`src/rtl/mem_arbiter.sv`:
```
// Two-requester arbiter for a shared single-port memory, with lock-based ownership.
// Optional round-robin contention policy: define MEM_ARBITER_ROUND_ROBIN_EN (default build is fixed priority, m0 first).
module mem_arbiter #(
  parameter int ADDR_W = 8,
  parameter int DATA_W = 8
) (
  input  logic              clk,
  input  logic              async_nreset,
  input  logic              m0_req,
  input  logic              m1_req,
  input  logic              m0_write,
  input  logic              m1_write,
  input  logic              m0_lock,
  input  logic              m1_lock,
  input  logic [ADDR_W-1:0] m0_addr,
  input  logic [ADDR_W-1:0] m1_addr,
  input  logic [DATA_W-1:0] m0_wdata,
  input  logic [DATA_W-1:0] m1_wdata,
  output logic              m0_gnt,
  output logic              m1_gnt,
  output logic              m0_rvalid,
  output logic              m1_rvalid,
  output logic [DATA_W-1:0] m0_rdata,
  output logic [DATA_W-1:0] m1_rdata,
  output logic [ADDR_W-1:0] mem_addr,
  output logic [DATA_W-1:0] mem_wdata,
  output logic              mem_write,
  input  logic [DATA_W-1:0] mem_rdata
);

  typedef enum logic [1:0] {
    IDLE = 2'd0,
    OWN0 = 2'd1,
    OWN1 = 2'd2
  } state_t;

  state_t state_q, state_d;
  logic   m0_rvalid_q, m0_rvalid_d;
  logic   m1_rvalid_q, m1_rvalid_d;
  logic   gnt0, gnt1;
  logic   hold0, hold1;
  logic   prefer0;

`ifdef MEM_ARBITER_ROUND_ROBIN_EN
  // last_q = 1 means m1 won most recently, so m0 is preferred on contention.
  logic   last_q, last_d;
  assign prefer0 = last_q;
`else
  assign prefer0 = 1'b1;
`endif

  // Ownership hold, arbitration and next-state selection.
  always_comb begin
    hold0   = 1'b0;
    hold1   = 1'b0;
    gnt0    = 1'b0;
    gnt1    = 1'b0;
    state_d = IDLE;
    case (state_q)
      OWN0:    hold0 = m0_lock;
      OWN1:    hold1 = m1_lock;
      IDLE:    hold0 = 1'b0;
      default: hold0 = 1'b0;
    endcase

    if (!async_nreset) begin
      state_d = IDLE;
    end else if (hold0) begin
      gnt0    = m0_req;
      state_d = OWN0;
    end else if (hold1) begin
      gnt1    = m1_req;
      state_d = OWN1;
    end else begin
      gnt0 = m0_req & (~m1_req | prefer0);
      gnt1 = m1_req & ~gnt0;
      if (gnt0 && m0_lock) begin
        state_d = OWN0;
      end else if (gnt1 && m1_lock) begin
        state_d = OWN1;
      end else begin
        state_d = IDLE;
      end
    end

    m0_rvalid_d = gnt0 & ~m0_write;
    m1_rvalid_d = gnt1 & ~m1_write;
  end

`ifdef MEM_ARBITER_ROUND_ROBIN_EN
  // Remember the most recent winner for round-robin fairness.
  always_comb begin
    if (gnt0) begin
      last_d = 1'b0;
    end else if (gnt1) begin
      last_d = 1'b1;
    end else begin
      last_d = last_q;
    end
  end
`endif

  // Memory port mux; all-zero when nobody is granted.
  always_comb begin
    mem_addr  = '0;
    mem_wdata = '0;
    mem_write = 1'b0;
    if (gnt0) begin
      mem_addr  = m0_addr;
      mem_wdata = m0_wdata;
      mem_write = m0_write;
    end else if (gnt1) begin
      mem_addr  = m1_addr;
      mem_wdata = m1_wdata;
      mem_write = m1_write;
    end else begin
      mem_addr  = '0;
      mem_wdata = '0;
      mem_write = 1'b0;
    end
  end

  // State, read-return flags and last-winner register.
  always_ff @(posedge clk) begin
    if (!async_nreset) begin
      state_q     <= IDLE;
      m0_rvalid_q <= 1'b0;
      m1_rvalid_q <= 1'b0;
`ifdef MEM_ARBITER_ROUND_ROBIN_EN
      last_q      <= 1'b1;
`endif
    end else begin
      state_q     <= state_d;
      m0_rvalid_q <= m0_rvalid_d;
      m1_rvalid_q <= m1_rvalid_d;
`ifdef MEM_ARBITER_ROUND_ROBIN_EN
      last_q      <= last_d;
`endif
    end
  end

  assign m0_gnt    = gnt0;
  assign m1_gnt    = gnt1;
  assign m0_rvalid = m0_rvalid_q;
  assign m1_rvalid = m1_rvalid_q;
  assign m0_rdata  = mem_rdata;
  assign m1_rdata  = mem_rdata;

endmodule

```
`config.mk`:
```
export PLATFORM = asap7
export DESIGN_NAME = mem_arbiter
export DESIGN_NICKNAME = d
export VERILOG_FILES = /design/src/rtl/mem_arbiter.sv
export SDC_FILE = /design/constraint.sdc
export NUM_CORES = 1
export LEC_CHECK = 0
export BUFFER_PORTS_ARGS = -buffer_cell BUFx2_ASAP7_75t_R
export CORE_MARGIN = 1
export CORE_UTILIZATION = 34
export CORNER = BC
export DETAILED_ROUTE_END_ITERATION = 10
export PLACE_DENSITY = 0.79
export SETUP_SLACK_MARGIN = 15.0
export SYNTH_ARGS = -nofsm -noshare
export SYNTH_HDL_FRONTEND = slang
export SYNTH_SLANG_ARGS = --single-unit
```
`constraint.sdc`:
```
# times in ps, capacitances in fF
create_clock -name clk -period 150 [get_ports clk]
set_input_delay 30 -clock clk [delete_from_list [all_inputs] [get_ports clk]]
set_output_delay 30 -clock clk [all_outputs]
set_load 2 [all_outputs]
```
* Word level (Yosys, flattened, before mapping)
Cells that the tools add are included.
** Operators by class
- Eq/ne operators :: 2
- Mux-type cells :: 18
- Bitwise operators :: 7
- Reduce and logical (&&, ||, !) cells :: 3
** Operator list (number)
- 8-bit 2-to-1 mux :: 4
- 1-bit 2-to-1 mux :: 11
- 2-bit 2-to-1 mux :: 3
- 1-bit inverter :: 4
- 1-bit AND :: 3
- 2-bit by 1-bit == test with 1-bit output (second input constant) :: 1
- 2-bit == test (second input constant) :: 1
- 1-bit logical AND :: 2
- 2-bit OR reduction :: 1
** Storage, ports and cells
- Register bits :: 4
- Input port bits :: 48
- Output and inout bits :: 37
- Logic and storage cells :: 34

* Depth between registers and ports, before layout
Gate-level depths: netlist of run 1.
- Depth in word-level cells :: 7
- Depth in mapped cells :: 6
- Mapped depth without buffers :: 4

* Worst setup path after synthesis of run 1
Ideal clock, no wire load.
- Path type :: reg-to-output
- Start :: reg state_q[1]
- End :: out mem_addr[0]
- Arrival :: 131.1 ps
- Required time :: 120.0 ps
- Path slack :: -11.1 ps
- Cell stages (with the launch flop) :: 7
- Buffers on the path :: 2
- Cell sequence :: DFFHQNx1 > INVx2 > AND3x1 > OR2x2 > BUFx12f > BUFx12f > AO31x2
** On the way
- Word-level cells in the longest chain between the ends :: 7
- Elaborated cells on any way between the ends :: 12
- Those cells by class :: 2 x eq/ne; 10 x mux
** Ends and longest elaborated chain
- from (decl) :: line 37 : state_t state_q, state_d;
- from (signal assigned) :: line 133 : state_q <= state_d;
- 2-bit == test :: line 59 : case (state_q)
- 1-bit 2-to-1 mux :: line 59
- 1-bit 2-to-1 mux :: line 71 : end else if (hold1) begin
- 1-bit 2-to-1 mux :: line 68 : end else if (hold0) begin
- 1-bit 2-to-1 mux :: line 66 : if (!async_nreset) begin
- 8-bit 2-to-1 mux :: line 112 : end else if (gnt1) begin
- 8-bit 2-to-1 mux * :: line 108 : if (gnt0) begin
- to (decl) :: line 25 : output logic [ADDR_W-1:0] mem_addr,
Mark *: on every way between the ends. The rest lies on a longest branch, timed or not.

* Worst setup path in the final report of run 1
Ends and elaborated chain as after synthesis.

==> results.json, run 1 <==
{
  "cts_root_buf": "BUFx2",
  "swShare": 0.332,
  "hp-class": "in2reg",
  "p_leak_nw": 8.65,
  "syn2layout_area_growth_pct": 48.2,
  "grt_use_total": 0.0621,
  "ys_seq_area_frac": 0.112,
  "finalHoldViolations": 0,
  "finClkSkew_ps": 1.00,
  "final-instance-count-excl-fill": 171,
  "setup_viol": 19,
  "finalPower_uw": 195,
  "cts_tree": "done",
  "initial_utilization": 0.353,
  "slew_viol_final": 0,
  "grt_overflow": 0,
  "drt_wl_total_um": 290,
  "start_kind": "flip-flop",
  "ir_worst_vdd_mv": 6.69,
  "intPower_uw": 130,
  "outcome": "finished, violations left",
  "dp_hpwl_um": 242,
  "wl_per_cell_um": 1.70,
  "rsz0062_at_grt": "yes",
  "finalCritPeriodShare": 1.33,
  "grt_pass1_vias": 959,
  "design_area_um2": 15.4,
  "via_count": 970,
  "criticalPathCategory": "reg2out",
  "pre_cts_ws_ps": -29.0,
  "slew_headroom": 0.905,
  "whs_ps": 20.9,
  "netlist_area_um2": 10.4,
  "endpoint": "mem_addr[0]",
  "max_freq_mhz": 5000,
  "core_um2": 29.5,
  "num-nets-final": 181,
  "rrSetupSlack_ps": 9,
  "end_kind": "output port",
  "crit_arrival_ps": 170,
  "placed_cells": 166,
  "dieArea_um2": 56.7,
  "ios": 85,
  "ys_ff_latch": 4,
  "path_max_fanout": 7,
  "first_pass_iters": 1,
  "num_rows": 20,
  "grt_pass1_wl_um": 449,
  "p_per_area_nw_per_um2": 12600,
  "final_cell_mix": "BUFx2 (50), AND3x1 (20), BUFx3 (18), AO31x2 (17), INVx1 (7)",
  "n_antenna_cell": 0,
  "synth_cell_types": 15,
  "layout_commonest_cell": "BUFx2",
  "grt_start_max_net_pins": 18,
  "yosys_warnings": 1,
  "grtUsagem2": 0.122,
  "pwr-share-seq": 0.225,
  "detail_route.iter0.violations": 0,
  "m4_usage": 0.0381,
  "worst_slack_ps": -50.0,
  "timing.rr.end": "m1_rvalid",
  "drive_gt1_frac": 0.748,
  "avgSynthCellArea_um2": 0.127,
  "cp_data_required_time_ps": 120,
  "worst_pin_slew_ps": 30.2,
  "synthesis.instances": 82,
  "clk_latency_ps": 25,
  "place.gp.congestion": 0.497,
  "reg2reg_from": "state_q[1]",
  "die_x_um": 7.53,
  "synth.area.top_cells": "AO31x2 (38%), AND3x1 (17%), BUFx2 (14%)",
  "synth_nets": 130,
  "fillers": 151,
  "max_cap_violations": 0,
  "cts_inserted_buffers": 3,
  "cp-startpoint": "state_q[1]",
  "via_per_inst": 5.67,
  "failed_checks": "setup timing",
  "clkPwrFrac": 0.216,
  "port_buffers": 60,
  "h-tree-depth": 1,
  "die_h_um": 7.53,
  "clock_sinks": 4,
  "yosys.area.top_type": "AO31x2",
  "drc": 0,
  "pwr-share-comb": 0.559,
  "grt_use_m3": 0.112,
  "ff2ff_path_depth": 5,
  "clkTransAtPathRegs_ps": 7,
  "cts_buffer_depth": 2,
  "placed_cell_area_um2": 14.7,
  "fin_crit_ps": 200,
  "antenna_left": 0,
  "synth.top_cell.area_share": 0.381,
  "top_usage_layer": "M2",
  "p_sw_uw": 64.6
}
layer usage:
layer,wire length (µm),vias up
M7,0,-
M6,0,0
M5,25,6
M4,42,53
M3,119,80
M2,102,454
M1,-,377
worst min path at each step:
| stage | cells after the start | start | slack, ps | end |
|---|---|---|---|---|
| CTS | 3 | m1_write | 21 | m1_rvalid |
| floorplan | 2 | m1_write | 33 | m1_rvalid |
| finish | 3 | m1_write | 21 | m1_rvalid |
| global placement | 3 | m0_write | 47 | m0_rvalid |
| global route | 3 | m1_write | 20 | m1_rvalid |
| detailed placement | 3 | m1_write | 47 | m1_rvalid |
worst max-delay path, cell delays in order, from the launching register on:
cell      delay [ps]
DFFHQNx2          48
INVx2              7
AND3x1            19
OR2x2             21
BUFx6f            18
AO31x2            17
BUFx3             13
cells by family (layout without fill, tap and decap cells):
logic type / count (synthesis) / in the layout / share of synthesized area
compound gates: 21 / 22 / 0.436
buf+inv: 32 / 80 / 0.242
flops: 4 / 4 / 0.112
simple gates: 25 / 25 / 0.210
flip-flops by register name, summed over array words and instances, names as in the netlist:
signal	count
m1_rvalid	1
m0_rvalid	1
state_q	2
cell usage after synthesis, drive strengths merged:
cell type	n
AND2	3
AND3	20
AO31	17
AO32	1
AOI21	1
BUF	24
DFFHQN	4
INV	8
NAND2	1
OA211	1
OA31	1
OR2	1
power groups by stage:
stage	logic (mW)	clock network [mW]	registers, mW
final	0.109	0.0421	0.0437
after global routing	0.113	0.0446	0.0439
after CTS	0.108	0.0429	0.0436
after detailed placement	0.103	0	0.0442
after global placement	0.102	0	0.0442
after floorplan	0.0755	0	0.0441
area by class of cell:
class | count | area [µm²] | share of cell area
clock buffers | 3 | 0.219 | 0.0142
inverters | 8 | 0.365 | 0.0236
multi-input cells | 47 | 6.94 | 0.450
flip-flops and latches | 4 | 1.18 | 0.0766
well taps | 40 | 1.17 | 0.0756
repair buffers | 69 | 5.55 | 0.360
metrics by stage:
| stage | TNS (ps) | utilization |
|---|---|---|
| 2_1_floorplan | -137 | - |
| 3_3_place_gp | -446 | 0.498 |
| 3_5_place_dp | -475 | 0.498 |
| 4_1_cts | -917 | 0.521 |
| 5_1_grt | -1018 | 0.524 |
| 6_report | -911 | 0.524 |
what timing repair did:
action                     CTS  global route
hold buffers                 0             0
pin swaps                    1             1
setup endpoints to repair   20            22
resized for setup           10             5
setup buffers                1             0
cloned                       1             0
Power figures use the tool's default switching activity.
==> run 2: changes to the inputs <==
--- a/config.mk
+++ b/config.mk
@@ -5,7 +5,7 @@
 export SDC_FILE = /design/constraint.sdc
 export NUM_CORES = 1
 export LEC_CHECK = 0
-export BUFFER_PORTS_ARGS = -buffer_cell BUFx2_ASAP7_75t_R
+export BUFFER_PORTS_ARGS = -buffer_cell BUFx3_ASAP7_75t_R
 export CORE_MARGIN = 1
 export CORE_UTILIZATION = 34
 export CORNER = BC
==> results.json, run 2 (synthesis gave the netlist of run 1 again) <==
{
  "cts-hold-fix-buffers": 0,
  "grt_pass1_vias": 995,
  "criticalPathCategory": "reg2out",
  "cp_data_required_time_ps": 120,
  "crit_buf_inv": 2,
  "dp_hpwl_um": 246,
  "clock_sinks": 4,
  "slew_headroom": 0.900,
  "worst_pin_slew_ps": 32.1,
  "grt_pass1_wl_um": 514,
  "max_freq_mhz": 5040,
  "ios": 85,
  "timing.rr.end": "state_q[0]",
  "hold_end": "m1_rvalid",
  "dieArea_um2": 56.7,
  "failed_checks": "setup timing",
  "path_delay_family": "flip-flops",
  "drc": 0,
  "p_per_area_nw_per_um2": 12500,
  "finalHoldViolations": 0,
  "place.gp.congestion": 0.480,
  "cts_tree": "done",
  "final_cell_mix": "BUFx3 (61), AND3x1 (20), AO31x2 (17), BUFx6f (10), INVx1 (6)",
  "num-nets-final": 185,
  "whs_ps": 20.6,
  "hp-class": "in2reg",
  "finClkSkew_ps": 0.696,
  "grt_overflow": 0,
  "num_rows": 20,
  "die_h_um": 7.53,
  "antenna_left": 0,
  "layout_commonest_cell": "BUFx3",
  "slowest_stage": "DFFHQNx2",
  "n_antenna_cell": 0,
  "via_per_inst": 5.83,
  "p_leak_nw": 10.6,
  "grt_use_total": 0.0724,
  "grt_start_max_net_pins": 22,
  "largest-register": "state_q",
  "outcome": "finished, violations left",
  "rrSetupSlack_ps": -3,
  "via_count": 1020,
  "cts_inserted_buffers": 3,
  "worst_slack_ps": -48.5,
  "cts_root_buf": "BUFx2",
  "rsz0062_at_grt": "yes",
  "port_buffers": 60,
  "drt_wl_total_um": 342,
  "holdPathStages": 3,
  "path_max_fanout": 5,
  "h-tree-depth": 1,
  "placed_cell_area_um2": 15.2,
  "clkTransAtPathRegs_ps": 7,
  "finalCritPeriodShare": 1.32,
  "design_area_um2": 17.1,
  "die_x_um": 7.53,
  "end_kind": "output port",
  "first_pass_iters": 2,
  "cts_buffer_depth": 2,
  "largest_register_ff_count": 2,
  "fin_crit_ps": 198,
  "fillers": 170,
  "syn2layout_area_growth_pct": 64.4,
  "crit_chain": "BUFx6f > OA31x2 > AND3x1 > AO31x2 > BUFx3",
  "detail_route.iter0.violations": 3,
  "drive_gt1_frac": 0.763,
  "clk_latency_ps": 25,
  "wl_per_cell_um": 1.95,
  "ff2ff_path_depth": 6,
  "ir_worst_vdd_mv": 7.30,
  "core_um2": 29.5,
  "setup_viol": 21,
  "initial_utilization": 0.353,
  "start_kind": "flip-flop",
  "max_cap_violations": 0,
  "slew_viol_final": 0,
  "crit_arrival_ps": 168,
  "cpPeakStageDelay_ps": 47,
  "holdCritStartpoint": "m1_write",
  "reg2reg_from": "state_q[1]"
}
-- run 2: cell types whose count changed in the layout (fill, tap and decap cells not counted), sizes merged --
| cell | before | now |
|---|---|---|
| OA31 | 2 | 4 |
| BUF | 72 | 74 |
-- run 2: timing repair --
action | 4_1_cts | 5_1_grt
gates resized for setup | 10 | 3
cloned | 5 | 0
setup buffers | 4 | 1
pin swaps | 7 | 1
endpoints found under the setup margin | 19 | 23
-- run 2: power breakdown --
group          internal (mW)  total [mW]  switching, mW  leakage [nW]
Clock                 0.0263      0.0422         0.0159         0.130
Combinational         0.0770       0.129         0.0516          9.81
Sequential            0.0426      0.0439        0.00124         0.697
Total                  0.146       0.215         0.0688          10.6
-- run 2: worst register-to-register path: cells and delay by family, from the launching register on --
family,cells,stage delay (ps)
AOI/OAI and AO/OA,2,43
buffers and inverters,4,54
DFF,1,47
-- run 2: per-layer routing --
| layer | part of all wire | track usage | routed length [µm] | up-vias |
|---|---|---|---|---|
| M6 | 0 | 0.00222 | 0 | 0 |
| M5 | 0.061 | 0.0338 | 21 | 6 |
| M1 | - | - | - | 391 |
| M2 | 0.33 | 0.147 | 114 | 485 |
| M3 | 0.47 | 0.137 | 160 | 89 |
| M7 | 0 | 0 | 0 | - |
| M4 | 0.13 | 0.0381 | 45 | 49 |
-- run 2: final cells by class --
| cell class | instances | area [µm²] | share of cell area |
|---|---|---|---|
| tap | 40 | 1.17 | 0.0681 |
| clock buffer | 3 | 0.219 | 0.0128 |
| sequential | 4 | 1.18 | 0.0690 |
| inverter | 8 | 0.379 | 0.0221 |
| multi-input combinational | 49 | 7.38 | 0.431 |
| timing repair buffer | 71 | 6.79 | 0.397 |
-- run 2: metrics by stage --
| stage | instances | util | total power [mW] | setup slack [ps] | setup TNS, ps |
|---|---|---|---|---|---|
| floorplan | 82 | - | 0.120 | -11.1 | -137 |
| global placement | 162 | 0.516 | 0.156 | -23.9 | -387 |
| detailed placement | 162 | 0.516 | 0.157 | -26.8 | -438 |
| CTS | 174 | 0.572 | 0.212 | -47.3 | -876 |
| global route | 175 | 0.581 | 0.222 | -53.6 | -1005 |
| finish | 175 | 0.581 | 0.215 | -48.5 | -904 |
-- run 2: worst max path at each step --
stage,to,start,cells past startpoint
6_report,mem_wdata[6],state_q[1],5
5_1_grt,mem_wdata[3],state_q[1],6
4_1_cts,mem_addr[0],state_q[1],5
3_5_place_dp,mem_addr[7],state_q[1],4
3_3_place_gp,mem_addr[7],state_q[1],4
2_1_floorplan,mem_addr[0],state_q[1],6
==> run 3: changes to the inputs <==
--- a/config.mk
+++ b/config.mk
@@ -9,6 +9,7 @@
 export CORE_MARGIN = 1
 export CORE_UTILIZATION = 34
 export CORNER = BC
+export CTS_BUF_LIST = BUFx16f_ASAP7_75t_R
 export DETAILED_ROUTE_END_ITERATION = 10
 export PLACE_DENSITY = 0.79
 export SETUP_SLACK_MARGIN = 15.0
==> results.json, run 3 (synthesis gave the netlist of run 1 again) <==
{
  "outcome": "finished, violations left",
  "failed_checks": "setup timing",
  "max_freq_mhz": 5010,
  "h-tree-depth": 1,
  "hp-class": "in2reg",
  "first_pass_iters": 3,
  "cts_root_buf": "BUFx16f",
  "cts_buffer_depth": 2,
  "port_buffers": 60,
  "largest-register": "state_q",
  "layout_commonest_cell": "BUFx3",
  "die_h_um": 7.53,
  "multiInputGateArea_um2": 7.44,
  "place.gp.congestion": 0.480,
  "p_per_area_nw_per_um2": 21800,
  "finClkSkew_ps": 0.576,
  "worst_pin_slew_ps": 31.5,
  "worst_slack_ps": -49.6,
  "cp_data_required_time_ps": 120,
  "antenna_left": 0,
  "final_cell_mix": "BUFx3 (60), AND3x1 (20), AO31x2 (17), BUFx6f (8), INVx1 (6)",
  "reg2reg_from": "state_q[1]",
  "initial_utilization": 0.353,
  "finalHoldViolations": 0,
  "cts-hold-fix-buffers": 0,
  "criticalPathCategory": "reg2out",
  "crit_chain": "INVx2 > AND3x1 > OR2x2 > BUFx6f > AO31x2 > BUFx3",
  "dp_hpwl_um": 246,
  "setup_viol": 19,
  "rsz0062_at_grt": "yes",
  "cts_tree": "done",
  "slew_headroom": 0.902,
  "via_count": 1001,
  "num-nets-final": 182,
  "crit_arrival_ps": 170,
  "clkTransAtPathRegs_ps": 5,
  "dieArea_um2": 56.7,
  "cp-startpoint": "state_q[1]",
  "ir_worst_vdd_mv": 19.3,
  "grt_pass1_wl_um": 505,
  "fillers": 159,
  "p_leak_nw": 11.2,
  "slew_viol_final": 0,
  "clk_latency_ps": 26,
  "drt_wl_total_um": 336,
  "grt_start_max_net_pins": 22,
  "core_um2": 29.5,
  "whs_ps": 19.9,
  "ios": 85,
  "finalCritPeriodShare": 1.33,
  "crit_buf_inv": 3,
  "grt_pass1_vias": 986,
  "fin_crit_ps": 200,
  "wl_per_cell_um": 1.95,
  "clock_sinks": 4,
  "path_delay_family": "flip-flops",
  "die_x_um": 7.53,
  "cts_inserted_buffers": 3,
  "final_util": 0.596,
  "cpPeakStageDelay_ps": 47,
  "detail_route.iter0.violations": 10,
  "holdCritStartpoint": "m1_write",
  "syn2layout_area_growth_pct": 68.5,
  "largest_register_ff_count": 2,
  "seq_area_um2": 1.18,
  "grt_use_total": 0.0707,
  "slowest_stage": "DFFHQNx2",
  "path_max_fanout": 13,
  "drive_gt1_frac": 0.758,
  "start_kind": "flip-flop",
  "drc": 0,
  "num_rows": 20,
  "max_cap_violations": 0,
  "grt_overflow": 0,
  "end_kind": "output port",
  "n_antenna_cell": 0,
  "via_per_inst": 5.82
}
==> run 3: cell count changes in the layout (fill, tap and decap cells not counted), sizes merged <==
| cell | change |
|---|---|
| BUF | -3 |
==> run 3: metrics by stage <==
| step | cell area (µm²) | setup WS [ps] | total power [mW] | cells | setup TNS [ps] |
|---|---|---|---|---|---|
| global placement | 15.2 | -23.9 | 0.156 | 162 | -387 |
| floorplan | 10.5 | -11.1 | 0.120 | 82 | -137 |
| finish | 17.5 | -49.6 | 0.382 | 172 | -920 |
| global route | 17.5 | -53.5 | 0.391 | 172 | -982 |
| detailed placement | 15.2 | -26.8 | 0.157 | 162 | -438 |
| CTS | 17.3 | -48.1 | 0.380 | 172 | -891 |
==> run 3: path summary, 6_finish.rpt <==
check / slack [ps] / to / cells past startpoint
hold reg to reg: 59 / state_q[1] / 2
setup / recovery: -50 / mem_wdata[3] / 6
setup reg to reg: 6 / m1_rvalid / 5
hold / removal: 20 / m1_rvalid / 3
==> run 3: layer usage <==
metal	track usage	wire length (µm)	part of all wire
M2	0.146	113	0.34
M3	0.132	156	0.46
M4	0.0381	42	0.13
M5	0.0316	24	0.071
M6	0.00222	0	0
M7	0	0	0
==> run 3: cell type report <==
type,instances,share of cell area
inverters,8,0.0216
repair buffers,68,0.366
clock buffers,3,0.0549
well taps,40,0.0665
multi-input cells,49,0.424
flip-flops and latches,4,0.0673
==> run 3: worst register-to-register path, delay by kind of cell, from the launching register on <==
| family | cells | stage delay (ps) |
|---|---|---|
| buffers and inverters | 2 | 25 |
| DFF | 1 | 47 |
| and+or+nand+nor | 3 | 60 |
==> run 3: power breakdown <==
group | internal [mW] | total, mW | switching (mW) | leakage, nW
registers | 0.0429 | 0.0441 | 0.00128 | 0.697
logic | 0.0743 | 0.125 | 0.0510 | 9.50
clock network | 0.181 | 0.213 | 0.0316 | 0.978
total | 0.298 | 0.382 | 0.0839 | 11.2
==> run 3: what timing repair did <==
item	CTS	global route
setup buffers	3	0
gates resized for setup	5	4
setup endpoints to repair	20	23
cloned	4	0
pin swaps	3	1
